## config.mk

```make
export PLATFORM = ihp-sg13g2
export DESIGN_NAME = instr_fetch_unit
export DESIGN_NICKNAME = d
export VERILOG_FILES = /design/src/rtl/instr_fetch_unit.sv
export SDC_FILE = /design/constraint.sdc
export NUM_CORES = 1
export LEC_CHECK = 0
export ABC_AREA = 1
export BUFFER_PORTS_ARGS = -buffer_cell sg13g2_buf_2
export CORE_MARGIN = 30
export CORE_UTILIZATION = 64
export CTS_CLUSTER_DIAMETER = 40
export DETAILED_ROUTE_END_ITERATION = 16
export HOLD_SLACK_MARGIN = 0.15
export PLACE_DENSITY = 0.87
export SKIP_CTS_REPAIR_TIMING = 1
export SLEW_MARGIN = 30
export SYNTH_ARGS = -nofsm -noshare
export SYNTH_HDL_FRONTEND = slang
export SYNTH_SLANG_ARGS = --single-unit
```

## constraint.sdc

```tcl
create_clock -name clk -period 4.2 [get_ports clk]
set_clock_uncertainty 0.1 [all_clocks]
set_input_delay 0.21 -clock clk [delete_from_list [all_inputs] [get_ports clk]]
set_output_delay 0.21 -clock clk [all_outputs]
set_load 0.01 [all_outputs]
```

## src/rtl/instr_fetch_unit.sv

```systemverilog
// instr_fetch_unit: fetch stage that owns the PC, issues word reads to instruction
// memory (valid/ready request, in-order response), buffers returned words in a
// prefetch FIFO and presents {instr, instr_pc, instr_fault} to decode.
// Ports:
//   clk, reset_n                  clock / asynchronous active-low reset
//   redirect_valid, redirect_pc   branch/jump redirect (flushes FIFO, drops in-flight data)
//   imem_req_valid/addr/ready     word read request channel
//   imem_rsp_valid/data           read response channel (strictly in request order)
//   instr_valid/instr/instr_pc    FIFO head toward decode
//   instr_fault                   head is a misaligned-redirect fault entry (instr = NOP)
//   instr_ready                   decode accepts head
// Optional: define FETCH_PERF_EN to add perf_fetched / perf_stall counters.
module instr_fetch_unit #(
  parameter logic [31:0] RESET_PC   = 32'h0000_0000,
  parameter int unsigned FIFO_DEPTH = 4
) (
  input  logic        clk,
  input  logic        reset_n,
  input  logic        redirect_valid,
  input  logic [31:0] redirect_pc,
  output logic        imem_req_valid,
  output logic [31:0] imem_req_addr,
  input  logic        imem_req_ready,
  input  logic        imem_rsp_valid,
  input  logic [31:0] imem_rsp_data,
  output logic        instr_valid,
  output logic [31:0] instr,
  output logic [31:0] instr_pc,
  output logic        instr_fault,
  input  logic        instr_ready
`ifdef FETCH_PERF_EN
  ,
  output logic [31:0] perf_fetched,
  output logic [31:0] perf_stall
`endif
);

  localparam int unsigned CW = $clog2(FIFO_DEPTH + 1);
  localparam int unsigned PW = $clog2(FIFO_DEPTH);
  localparam int unsigned SW = CW + 1;
  localparam logic [31:0] NOP = 32'h0000_0013;

  logic [31:0]           fetch_pc;
  logic                  halted;
  logic [CW-1:0]         outstanding;   // all requests in flight, live or to be dropped
  logic [CW-1:0]         discard;       // in-flight responses still to be dropped
  logic [CW-1:0]         fifo_count;
  logic [31:0]           fifo_instr [FIFO_DEPTH];
  logic [31:0]           fifo_pc    [FIFO_DEPTH];
  logic [FIFO_DEPTH-1:0] fifo_fault;
  logic [31:0]           tag_q      [FIFO_DEPTH];
  logic [PW-1:0]         tag_wr;
  logic [PW-1:0]         tag_rd;

  logic          req_fire;
  logic          rsp_take;
  logic          rsp_live;
  logic          pop;
  logic          misaligned;
  logic [CW-1:0] wr_idx;
  logic [CW-1:0] count_nxt;

  // Credit-based request issue and handshake decode
  always_comb begin
    imem_req_valid = reset_n && !halted && !redirect_valid &&
                     ((SW'(fifo_count) + SW'(outstanding)) < SW'(FIFO_DEPTH));
    req_fire   = imem_req_valid && imem_req_ready;
    rsp_take   = imem_rsp_valid && (outstanding != '0);
    rsp_live   = rsp_take && (discard == '0);
    pop        = instr_valid && instr_ready;
    misaligned = (redirect_pc[1:0] != 2'b00);
    // Slot index accounts for a same-cycle pop shifting the FIFO down
    wr_idx     = fifo_count - CW'(pop);
    count_nxt  = fifo_count + CW'(rsp_live) - CW'(pop);
  end

  assign imem_req_addr = fetch_pc;
  assign instr         = fifo_instr[0];
  assign instr_pc      = fifo_pc[0];
  assign instr_fault   = fifo_fault[0];

  // PC, credit counters and FIFO occupancy
  always_ff @(posedge clk or negedge reset_n) begin
    if (!reset_n) begin
      fetch_pc    <= RESET_PC;
      halted      <= 1'b0;
      outstanding <= '0;
      discard     <= '0;
      fifo_count  <= '0;
      instr_valid <= 1'b0;
      tag_wr      <= '0;
      tag_rd      <= '0;
    end else if (redirect_valid) begin
      // Everything still in flight after this edge belongs to the old stream
      fetch_pc    <= redirect_pc;
      halted      <= misaligned;
      outstanding <= outstanding - CW'(rsp_take);
      discard     <= outstanding - CW'(rsp_take);
      fifo_count  <= CW'(misaligned);
      instr_valid <= misaligned;
      tag_wr      <= '0;
      tag_rd      <= '0;
    end else begin
      if (req_fire) begin
        fetch_pc <= fetch_pc + 32'd4;
        tag_wr   <= tag_wr + PW'(1);
      end
      if (rsp_live) tag_rd <= tag_rd + PW'(1);
      if (rsp_take && !rsp_live) discard <= discard - CW'(1);
      outstanding <= outstanding + CW'(req_fire) - CW'(rsp_take);
      fifo_count  <= count_nxt;
      instr_valid <= (count_nxt != '0);
    end
  end

  // PC tags of live requests, consumed in response order
  always_ff @(posedge clk or negedge reset_n) begin
    if (!reset_n) begin
      for (int i = 0; i < int'(FIFO_DEPTH); i++) tag_q[i] <= '0;
    end else if (req_fire) begin
      tag_q[tag_wr] <= fetch_pc;
    end
  end

  // Shift-register prefetch FIFO; entry 0 drives the decode outputs directly
  always_ff @(posedge clk or negedge reset_n) begin
    if (!reset_n) begin
      for (int i = 0; i < int'(FIFO_DEPTH); i++) begin
        fifo_instr[i] <= '0;
        fifo_pc[i]    <= '0;
      end
      fifo_fault <= '0;
    end else if (redirect_valid) begin
      fifo_fault <= FIFO_DEPTH'(misaligned);
      if (misaligned) begin
        fifo_instr[0] <= NOP;
        fifo_pc[0]    <= redirect_pc;
      end
    end else begin
      if (pop) begin
        for (int i = 0; i < int'(FIFO_DEPTH) - 1; i++) begin
          fifo_instr[i] <= fifo_instr[i+1];
          fifo_pc[i]    <= fifo_pc[i+1];
        end
        fifo_fault <= fifo_fault >> 1;
      end
      if (rsp_live) begin
        fifo_instr[PW'(wr_idx)] <= imem_rsp_data;
        fifo_pc[PW'(wr_idx)]    <= tag_q[tag_rd];
        fifo_fault[PW'(wr_idx)] <= 1'b0;
      end
    end
  end

`ifdef FETCH_PERF_EN
  // Delivery and decode-starvation counters; survive redirects
  always_ff @(posedge clk or negedge reset_n) begin
    if (!reset_n) begin
      perf_fetched <= '0;
      perf_stall   <= '0;
    end else begin
      if (pop) perf_fetched <= perf_fetched + 32'd1;
      if (instr_ready && !instr_valid && !redirect_valid) perf_stall <= perf_stall + 32'd1;
    end
  end
`endif

endmodule

```

* Word-level counts from Yosys, hierarchy flattened
Cells that the tools add are included.
W data, S select, Z words.
** Word-level totals
- Flip-flop bits (word level) :: 435
- Bits of input ports :: 70
- Word-level logic and storage cells :: 106
- Output and inout bits :: 99
** Cells by class
- Reductions and logical operators :: 22
- Bitwise operators :: 6
- Muxes and demuxes :: 37
- $add $sub $neg :: 11
- Eq/ne operators :: 1
- Magnitude comparators :: 8
** Operator list (number)
- $bwmux W128 :: 3
- $mux W96 :: 4
- $mux W32 :: 10
- $mux W128 :: 2
- $demux W32 S2 :: 2
- $bmux W32 S2 :: 1
- $add A32 B3 Y32 const B :: 1
- $mux W4 :: 4
- $mux W3 :: 4
- $logic_and A1 B1 Y1 :: 11
- $ge A3 B3 Y1 const B :: 3
- $not A2 Y3 :: 3
- $sub A3 B1 Y3 :: 3
- $mux W2 :: 4
- $reduce_bool A2 Y1 :: 4
- $add A3 B1 Y3 :: 2
- $lt A3 B1 Y1 const B :: 2
- $reduce_bool A3 Y1 :: 2
- $add A2 B1 Y2 const B :: 2
- $add A3 B3 Y4 :: 1
- $and A4 B4 Y4 :: 1
- $lt A4 B3 Y1 const B :: 1
- $not A4 Y4 :: 1
- $logic_not A1 Y1 :: 3
- 10 further kinds :: 11

* Logic depth before layout (Yosys ltp)
Gate-level depths: netlist of run 1.
- Word-level depth :: 10
- Mapped depth :: 18
- Depth with buffers taken out :: 14

* Worst setup path before layout of run 1
Ideal clock, no wire load.
- Kind :: register to register
- Start point :: register fetch_pc[3] (netlist: imem_req_addr[3])
- End point :: register fetch_pc[31] (netlist: imem_req_addr[31])
- Setup slack :: 2142 ps
- Path buffers :: 4
- Period minus slack after synthesis :: 2058 ps
- Data arrival time :: 1840 ps
- Stages on the path, launching flop included :: 19
- Data required time :: 3981 ps
- Library setup time :: 119 ps
- Path through :: dfrbpq_1 -> buf_8 -> nand2_2 -> nor3_2 -> nand4_1 -> nor3_2 -> nand4_1 -> buf_4 -> nor3_2 -> nand4_1 -> buf_4 -> nor3_2 -> nand4_1 -> buf_4 -> nor3_2 -> nand2_2 -> nand2_1 -> nand3_1 -> nand2_1
** On the way
- Cells in the longest elaborated chain, start to end :: 3
** Ends and longest elaborated chain
- start: declaration :: RTL line 43 : logic [31:0] fetch_pc;
- start signal: assignment :: RTL line 95 : fetch_pc <= redirect_pc;
- start signal: assignment :: RTL line 105 : fetch_pc <= fetch_pc + 32'd4;
- $add A32 B3 Y32 :: RTL line 105
- $mux W32 :: RTL line 104 : if (req_fire) begin
- $mux W32 :: RTL line 93 : end else if (redirect_valid) begin
Every way passes these cells. The select of a mux whose other input is x is not followed.
A chain may end at the register's enable or synchronous reset.

* Worst setup path in the final report of run 1
- Start point :: register outstanding[1]
- End point :: register fifo_instr[69] in the netlist's numbering
** On the way
- Cells in the longest elaborated chain, start to end :: 4
** Ends and longest elaborated chain
- start: declaration :: RTL line 45 : logic [CW-1:0] outstanding;
- start signal: assignment :: RTL line 97 : outstanding <= outstanding - CW'(rsp_take);
- start signal: assignment :: RTL line 110 : outstanding <= outstanding + CW'(req_fire) - CW'(rsp_take);
- $reduce_bool A3 Y1 :: RTL line 68 : rsp_take = imem_rsp_valid && (outstanding != '0);
- $logic_and A1 B1 Y1 :: RTL line 68
- $logic_and A1 B1 Y1 :: RTL line 69 : rsp_live = rsp_take && (discard == '0);
- $mux W128 :: RTL line 147 : if (rsp_live) begin
- end signal: indexed assignment :: RTL line 142 : fifo_instr[i] <= fifo_instr[i+1];
- end signal: indexed assignment :: RTL line 148 : fifo_instr[PW'(wr_idx)] <= imem_rsp_data;
- end: declaration :: RTL line 48 : logic [31:0] fifo_instr [FIFO_DEPTH];
Every way passes these cells.

==> results_tabular.tex, run 1 <==
\begin{tabular}{lr}
\hline
Metric & Value \\
\hline
\multicolumn{2}{l}{\textbf{Finish}} \\
Area of all placed cells without fillers & 48100 um2 \\
Filler cell count in the final layout & 1938 \\
Inserted Diodes & 0 \\
Synthesis-to-layout area growth & 23.0\% \\
Final-stage net count & 3048 \\
Finished Core Util & 79.4\% \\
Number of non-filler instances in the completed layout & 3047 \\
Share of layout cells above drive strength 1 & 11.0\% \\
\multicolumn{2}{l}{\textbf{Detailed routing}} \\
Total wirelength of the detailed-routed design & 100000 um \\
Iter 0 DRT Violations & 2414 \\
Detailed-route vias per instance & 7.14 \\
Drt pass-1 iters & 5 \\
Post-route ant nets & 0 \\
Final routed wire length divided by cell count & 32.9 um \\
Detailed-route DRC error count & 0 \\
Overall via count from detail\_route & 21800 \\
\multicolumn{2}{l}{\textbf{Worst hold path}} \\
Worst hold path startpoint & tag\_q[16] \\
Type of the tightest min-delay check & flip-flop to flip-flop \\
\multicolumn{2}{l}{\textbf{Run}} \\
Total of max-cap violations & 0 \\
\multicolumn{2}{l}{\textbf{Timing}} \\
Period utilisation layout & 75.9\% \\
Final worst setup slack & 1.01 ns \\
Setup repair after global routing missed its margin & no \\
Number of max-fanout violations in the final report & 1 \\
Crit path time final & 3.19 ns \\
Pin slew with the least headroom to its limit & 0.524 ns \\
Hold\_ws & 0.189 ns \\
Setup TNS & 0 ns \\
Achievable Freq & 314 MHz \\
Number of hold violations in the final report & 0 \\
Count of pins over their slew limit & 0 \\
Worst rel slew slack & 79.1\% \\
Setup-failing EPs final & 0 \\
\multicolumn{2}{l}{\textbf{Power}} \\
Proportion of power drawn by flip-flops and latches & 46.7\% \\
Clock share of power & 38.5\% \\
Switching Power & 3.63 mW \\
Switching fraction of total power & 22.9\% \\
Power density normalized to cell area & 329 nW/um2 \\
Power after layout & 15.9 mW \\
Peak supply drop & 5160 uV \\
Int Power & 12.2 mW \\
Leakage power summed over all cells & 1270 nW \\
Comb pwr share & 14.8\% \\
\multicolumn{2}{l}{\textbf{Synth}} \\
Post-Synthesis Mean Instance Area & 15.2 um2 \\
Instance count of the mapped netlist & 2577 \\
Synthesized-area fraction occupied by xor and xnor cells & 0.519\% \\
Total of flip-flops plus latches after synthesis & 435 \\
Fraction of post-synthesis cell area in the top cell type by area & 54.4\% \\
Summed instance area of the synthesized netlist & 39100 um2 \\
Share of cell area taken by muxes after synthesis & 2.09\% \\
Most used DFF post-synth & sg13g2\_dfrbpq\_1 \\
Netlist cell types & 28 \\
Synthesized net count & 2647 \\
Library cell with the largest summed area after synthesis & sg13g2\_dfrbpq\_1 \\
Number of warning messages in the yosys log & 1 \\
Compound-gate portion of the synthesized area & 18.9\% \\
Synthesized-area fraction occupied by and/or/nand/nor cells & 15.1\% \\
Most area-consuming cells after synthesis & sg13g2\_dfrbpq\_1, sg13g2\_o21ai\_1, sg13g2\_nand2\_1, sg13g2\_a21oi\_1, sg13g2\_buf\_1 \\
Largest family of logic cells by synthesized area & compound AO/OA/AOI/OAI gates \\
Fraction of the yosys area taken by sequential cells & 54.4\% \\
\multicolumn{2}{l}{\textbf{Setup path}} \\
CP Class & flip-flop to flip-flop \\
Arrival time of the worst setup path & 3.37 ns \\
R2r startpoint & outstanding[1] \\
Critical path capture point type & flip-flop \\
Highest net fanout along the worst path & 8 \\
Kind of launch point of the worst setup path & flip-flop \\
Launch point of the worst path & outstanding[1] \\
Data required time at the worst endpoint & 4.38 ns \\
\multicolumn{2}{l}{\textbf{Clock network}} \\
Worst-path clk slew & 0.02 ns \\
Maximum level of the CTS H-tree & 4 \\
Buffer cell driving the clock tree root & sg13g2\_buf\_8 \\
Clock insertion delay at the later pin of the skew report & 0.41 ns \\
Clk buf depth & 3 \\
Total number of clock tree sinks & 435 \\
TritonCTS clock tree & built \\
Number of buffers added by the clock tree synthesis step & 99 \\
\multicolumn{2}{l}{\textbf{Placed design}} \\
Placed Cells incl. Taps & 2805 \\
Dpl cell area & 41000 um2 \\
Setup slack after placement & 1.38 ns \\
DPL Wire Length & 63400 um \\
Gpl congestion & 0.539 \\
Port-buffer cells & 168 \\
\multicolumn{2}{l}{\textbf{Status}} \\
Failing checks & fanout limit \\
Run status & complete, but fails checks \\
\multicolumn{2}{l}{\textbf{Floorplanning}} \\
Row cnt & 65 \\
Horizontal die dimension & 307 um \\
Placeable Area & 60600 um2 \\
Num tapcells & 0 \\
Starting density of the core & 64.6\% \\
Count of pins on the block boundary & 169 \\
Die H & 307 um \\
DIE AREA & 94400 um2 \\
\multicolumn{2}{l}{\textbf{Global routing}} \\
Vias in the first global route & 19600 \\
Global-route usage over all layers & 12.6\% \\
Remaining global-route overflow & 0 \\
Number of antenna violations at the first check in global routing & 0 \\
Pin count of the biggest net entering global routing & 17 \\
Global-route wire length before repair & 142000 um \\
\hline
\end{tabular}
-- cells in the mapped netlist, types with 12 or more instances --
cell type / instances
sg13g2_nor2_1: 121
sg13g2_nand3_1: 181
sg13g2_a21o_1: 13
sg13g2_nand2_1: 425
sg13g2_a21oi_1: 241
sg13g2_xnor2_1: 12
sg13g2_buf_2: 31
sg13g2_o21ai_1: 504
sg13g2_buf_1: 234
sg13g2_mux2_1: 45
sg13g2_dfrbpq_1: 435
sg13g2_inv_1: 250
sg13g2_a22oi_1: 37
-- flip-flops by register name, indices dropped and copies added, names as in the netlist --
register       flops
discard            3
tag_rd             2
fifo_count         3
outstanding        3
fifo_pc           96
fifo_instr        96
instr_valid        1
instr             32
halted             1
tag_q            128
tag_wr             2
fifo_fault         4
instr_pc          32
imem_req_addr     32
-- layout make-up --
type	count	area, um2	area share [%]
Sequential cell	435	21300	44.3
Inverter	256	1400	2.92
Clock buffer	134	5730	11.9
Timing Repair Buffer	572	5110	10.6
Clock inverter	36	254	0.528
Multi-Input combinational cell	1614	14300	29.8
-- kinds of logic after synthesis --
family / Yosys count
compound gates: 799
xor+xnor: 14
buf+inv: 528
flops: 435
mux: 45
simple gates: 756
-- critical path: stages (launching register included) --
cell	delay (ns)
sg13g2_dfrbpq_1	0.23
sg13g2_nor2_1	0.08
sg13g2_nand2_1	0.04
sg13g2_and2_1	0.13
sg13g2_inv_1	0.09
sg13g2_nor2_1	0.23
sg13g2_inv_1	0.20
sg13g2_nor3_1	0.45
sg13g2_inv_1	0.14
sg13g2_a21oi_1	0.28
sg13g2_buf_1	0.23
sg13g2_buf_1	0.22
sg13g2_buf_1	0.21
sg13g2_buf_1	0.21
sg13g2_nand3_1	0.13
sg13g2_o21ai_1	0.06
-- cells in the final DEF (no fill, tap or decap), types with 16 or more instances in the layout --
cell,netlist,final
sg13g2_nand2_1,425,425
sg13g2_inv_2,6,17
sg13g2_nor2_1,121,121
sg13g2_buf_2,31,168
sg13g2_mux2_1,45,45
sg13g2_dfrbpq_1,435,435
sg13g2_nand3_1,181,181
sg13g2_inv_1,250,268
sg13g2_buf_1,234,332
sg13g2_o21ai_1,504,504
sg13g2_a22oi_1,37,37
sg13g2_dlygate4sd3_1,0,72
sg13g2_buf_16,0,118
sg13g2_a21oi_1,241,241
sg13g2_buf_8,2,16
-- layer usage --
layer	vias to the layer above	routed length [um]	track usage, %
Metal1	9699	-	-
Metal3	1739	38000	17.3
Metal4	24	12500	1.74
Metal5	-	130	0
Metal2	10300	49700	33.4
-- worst paths after layout --
| check | cells past startpoint | slack, ns | endpoint |
|---|---|---|---|
| max | 15 | 1.01 | fifo_instr[69] |
| min | 2 | 0.19 | tag_q[16] |
| max reg2reg | 15 | 1.01 | fifo_instr[69] |
| min reg2reg | 2 | 0.19 | tag_q[16] |
| max in group asynchronous | 8 | 2.04 | instr_pc[26] |
| min in group asynchronous | 2 | 0.33 | instr_pc[12] |
-- power by group through the flow --
| stage | Combinational, mW | Sequential (mW) | Clock (mW) |
|---|---|---|---|
| 2_1_floorplan | 1.45 | 7.28 | 0 |
| 3_3_place_gp | 1.99 | 7.36 | 0 |
| 3_5_place_dp | 2.08 | 7.39 | 0 |
| 4_1_cts | 2.20 | 7.38 | 6.06 |
| 5_1_grt | 2.54 | 7.46 | 6.25 |
| 6_report | 2.34 | 7.41 | 6.10 |
Note: power is estimated with default switching activity, not from simulation.
==> inputs of run 2 (changes only) <==
--- a/config.mk
+++ b/config.mk
@@ -8,11 +8,11 @@
 export ABC_AREA = 1
 export BUFFER_PORTS_ARGS = -buffer_cell sg13g2_buf_2
 export CORE_MARGIN = 30
-export CORE_UTILIZATION = 64
+export CORE_UTILIZATION = 60
 export CTS_CLUSTER_DIAMETER = 40
 export DETAILED_ROUTE_END_ITERATION = 16
 export HOLD_SLACK_MARGIN = 0.15
-export PLACE_DENSITY = 0.87
+export PLACE_DENSITY = 0.82
 export SKIP_CTS_REPAIR_TIMING = 1
 export SLEW_MARGIN = 30
 export SYNTH_ARGS = -nofsm -noshare
==> constraint.sdc (replaced) <==
create_clock -name clk -period 3.05 [get_ports clk]
set_clock_uncertainty 0.1 [all_clocks]
set_input_delay 0.1525 -clock clk [delete_from_list [all_inputs] [get_ports clk]]
set_output_delay 0.1525 -clock clk [all_outputs]
set_load 0.01 [all_outputs]
==> run 2 against run 1 <==
Fmax is 13% higher; non-clock buffer count is 16 higher; core utilization down 4.6 points; clock-buffer cell count up 2; hold slack got worse by 0.013 ns; sequential share of layout area decreased by 0.12 points; clock power rose by 38%; sequential cell count is the same; critical endpoint is now instr_pc[29]; critical path type unchanged; the run still ends with fanout limit unresolved; sequential power is 38% higher; highest routed layer unchanged.
==> results_tabular.tex, run 2 (synthesized netlist as in run 1, its figures left out) <==
\begin{tabular}{lr}
\hline
Metric & Value \\
\hline
\multicolumn{2}{l}{\textbf{Global routing}} \\
Global-route wire length before repair & 135000 um (-5.3\%) \\
Most used routing layer & Metal2 \\
Metal2 layer usage reported by global route & 29.5\% (-3.9 points) \\
Global routing Metal4 resource utilization & 0.748\% (-0.99 points) \\
Remaining global-route overflow & 0 (unchanged) \\
Vias in the first global route & 19100 (-2.6\%) \\
Number of antenna violations at the first check in global routing & 0 (unchanged) \\
Metal3 global-route usage & 16.7\% (-0.59 points) \\
Pin count of the biggest net entering global routing & 17 (unchanged) \\
Global-route usage over all layers & 11.4\% (-1.3 points) \\
\multicolumn{2}{l}{\textbf{Power}} \\
Switching fraction of total power & 22.4\% (-0.51 points) \\
Leakage power summed over all cells & 1460 nW (+16\%) \\
Clock share of power & 38.7\% (+0.2 points) \\
Proportion of power drawn by flip-flops and latches & 46.8\% (about the same) \\
Switching Power & 4.85 mW (+34\%) \\
Power density normalized to cell area & 449 nW/um2 (+36\%) \\
Power after layout & 21.7 mW (+37\%) \\
Peak supply drop & 11200 uV (+120\%) \\
Int Power & 16.8 mW (+38\%) \\
Comb pwr share & 14.5\% (-0.3 points) \\
\multicolumn{2}{l}{\textbf{Status}} \\
Run status & complete, but fails checks \\
Failing checks & fanout limit \\
\multicolumn{2}{l}{\textbf{Clock network}} \\
Total number of clock tree sinks & 435 (unchanged) \\
Clock insertion delay at the later pin of the skew report & 0.42 ns (about the same) \\
Worst-path clk slew & 0.02 ns (about the same) \\
Maximum level of the CTS H-tree & 4 (unchanged) \\
Clk buf depth & 3 (unchanged) \\
Number of buffers added by the clock tree synthesis step & 98 (-1.0\%) \\
TritonCTS clock tree & built \\
Buffer cell driving the clock tree root & sg13g2\_buf\_8 \\
\multicolumn{2}{l}{\textbf{Setup path}} \\
Critical path capture point type & flip-flop \\
Arrival time of the worst setup path & 3.01 ns (-0.36 ns) \\
Data required time at the worst endpoint & 3.24 ns (-1.14 ns) \\
Kind of launch point of the worst setup path & flip-flop \\
Highest net fanout along the worst path & 8 (unchanged) \\
CP Class & flip-flop to flip-flop \\
Length in cells of the worst reg-to-reg path & 16 (+1) \\
\multicolumn{2}{l}{\textbf{Detailed routing}} \\
Iter 0 DRT Violations & 1615 (-33\%) \\
Post-route ant nets & 0 (unchanged) \\
Detailed-route DRC error count & 0 (unchanged) \\
Total wirelength of the detailed-routed design & 94000 um (-6.3\%) \\
Final routed wire length divided by cell count & 30.7 um (-6.9\%) \\
Overall via count from detail\_route & 20800 (-4.3\%) \\
Detailed-route vias per instance & 6.79 (-4.9\%) \\
Drt pass-1 iters & 5 (unchanged) \\
\multicolumn{2}{l}{\textbf{Timing}} \\
Number of max-fanout violations in the final report & 1 (unchanged) \\
Count of pins over their slew limit & 0 (unchanged) \\
Achievable Freq & 355 MHz (+13\%) \\
Final worst setup slack & 0.233 ns (-0.779 ns) \\
Setup repair after global routing missed its margin & no \\
Pin slew with the least headroom to its limit & 0.608 ns (+0.0839 ns) \\
Crit path time final & 2.82 ns (-0.371 ns) \\
Setup TNS & 0 ns (unchanged) \\
Number of hold violations in the final report & 0 (unchanged) \\
Worst rel slew slack & 75.7\% (-3.3 points) \\
Period utilisation layout & 92.4\% (+16 points) \\
Setup-failing EPs final & 0 (unchanged) \\
\multicolumn{2}{l}{\textbf{Floorplanning}} \\
Count of pins on the block boundary & 169 (unchanged) \\
Row cnt & 67 (+3.1\%) \\
Horizontal die dimension & 315 um (+2.6\%) \\
Num tapcells & 0 (unchanged) \\
Die H & 315 um (+2.6\%) \\
Placeable Area & 64600 um2 (+6.5\%) \\
Starting density of the core & 60.6\% (-3.9 points) \\
DIE AREA & 99500 um2 (+5.3\%) \\
\multicolumn{2}{l}{\textbf{Finish}} \\
Commonest non-fill, non-tap cells in the layout & sg13g2\_o21ai\_1, sg13g2\_dfrbpq\_1, sg13g2\_nand2\_1, sg13g2\_buf\_1, sg13g2\_inv\_1 \\
Synthesis-to-layout area growth & 23.3\% \\
Inserted Diodes & 0 (unchanged) \\
Final-stage net count & 3063 (+0.49\%) \\
Area of all placed cells without fillers & 48300 um2 (+0.28\%) \\
Share of layout cells above drive strength 1 & 11.5\% (+0.52 points) \\
Biggest register & tag\_q \\
Number of non-filler instances in the completed layout & 3065 (+0.59\%) \\
Largest register FFs & 128 (unchanged) \\
Most common library cell in the layout ignoring fill and taps & sg13g2\_o21ai\_1 \\
Largest registers & tag\_q: 128 flops, fifo\_instr: 96 flops, fifo\_pc: 96 flops \\
\multicolumn{2}{l}{\textbf{Placed design}} \\
Placed Cells incl. Taps & 2824 (+0.68\%) \\
Setup slack after placement & 0.280 ns (-1.10 ns) \\
Gpl congestion & 0.520 (-3.5\%) \\
DPL Wire Length & 65100 um (+2.7\%) \\
Port-buffer cells & 168 (unchanged) \\
Dpl cell area & 41100 um2 (+0.40\%) \\
\multicolumn{2}{l}{\textbf{Worst hold path}} \\
Hold depth & 2 (unchanged) \\
Type of the tightest min-delay check & flip-flop to flip-flop \\
\multicolumn{2}{l}{\textbf{Run}} \\
Total of max-cap violations & 0 (unchanged) \\
\hline
\end{tabular}
[run 2: changes by cell type in the layout (fill, tap and decap cells not counted), moves of 2 or more]
cell                  before  now
sg13g2_buf_1             332  340
sg13g2_buf_16            118  116
sg13g2_buf_2             168  178
sg13g2_buf_8              16   20
sg13g2_dlygate4sd3_1      72   69
sg13g2_inv_1             268  264
sg13g2_inv_2              17   19
sg13g2_inv_4               7    9
[run 2: final timing paths]
kind	from	to	slack, ns
min reg2reg	fifo_fault[3]	fifo_fault[3]	0.18
max in group asynchronous	reset_n	imem_req_addr[0]	1.01
max	outstanding[0]	instr_pc[29]	0.23
min in group asynchronous	reset_n	instr_pc[9]	0.29
max reg2reg	outstanding[0]	instr_pc[29]	0.23
min	fifo_fault[3]	fifo_fault[3]	0.18
[run 2: cell type report]
cell class,count,area (um2)
sequential,435,21300
timing repair buffer,588,5220
inverter,256,1400
multi-input combinational,1614,14300
fill,2437,16300
clock buffer,136,5730
clock inverter,36,269
[run 2: through the flow]
stage / util, % / hold slack (ns)
floorplan: - / 0.150
global placement: 63.7 / 0.164
detailed placement: 63.7 / 0.168
CTS: 73.0 / -0.217
global route: 74.8 / 0.181
finish: 74.8 / 0.176
[run 2: power groups by stage]
| stage | logic, mW | clock network, mW | registers (mW) |
|---|---|---|---|
| after detailed placement | 2.92 | 0 | 10.2 |
| after floorplan | 1.99 | 0 | 10.0 |
| after global routing | 3.45 | 8.63 | 10.2 |
| after CTS | 3.00 | 8.36 | 10.1 |
| after global placement | 2.80 | 0 | 10.1 |
| final | 3.14 | 8.39 | 10.2 |
[run 2: metal layers]
metal	wire, um	share of wire [%]	vias to the layer above
Metal1	-	-	9750
Metal2	47600	51	9854
Metal3	37900	40	1193
Metal4	8340	8.9	14
Metal5	127	0.14	-
[run 2: critical path, stage by stage (launching register included)]
cell and delay [ns]:
sg13g2_dfrbpq_1 0.21, sg13g2_inv_1 0.08, sg13g2_nand2_1 0.05, sg13g2_and2_1 0.12, sg13g2_inv_1 0.08, sg13g2_nor2_1 0.21
sg13g2_inv_1 0.19, sg13g2_nor2b_1 0.28, sg13g2_nand2_2 0.20, sg13g2_inv_1 0.10, sg13g2_buf_1 0.17, sg13g2_buf_1 0.22
sg13g2_buf_1 0.19, sg13g2_buf_1 0.18, sg13g2_a21oi_1 0.11, sg13g2_a22oi_1 0.12, sg13g2_o21ai_1 0.09
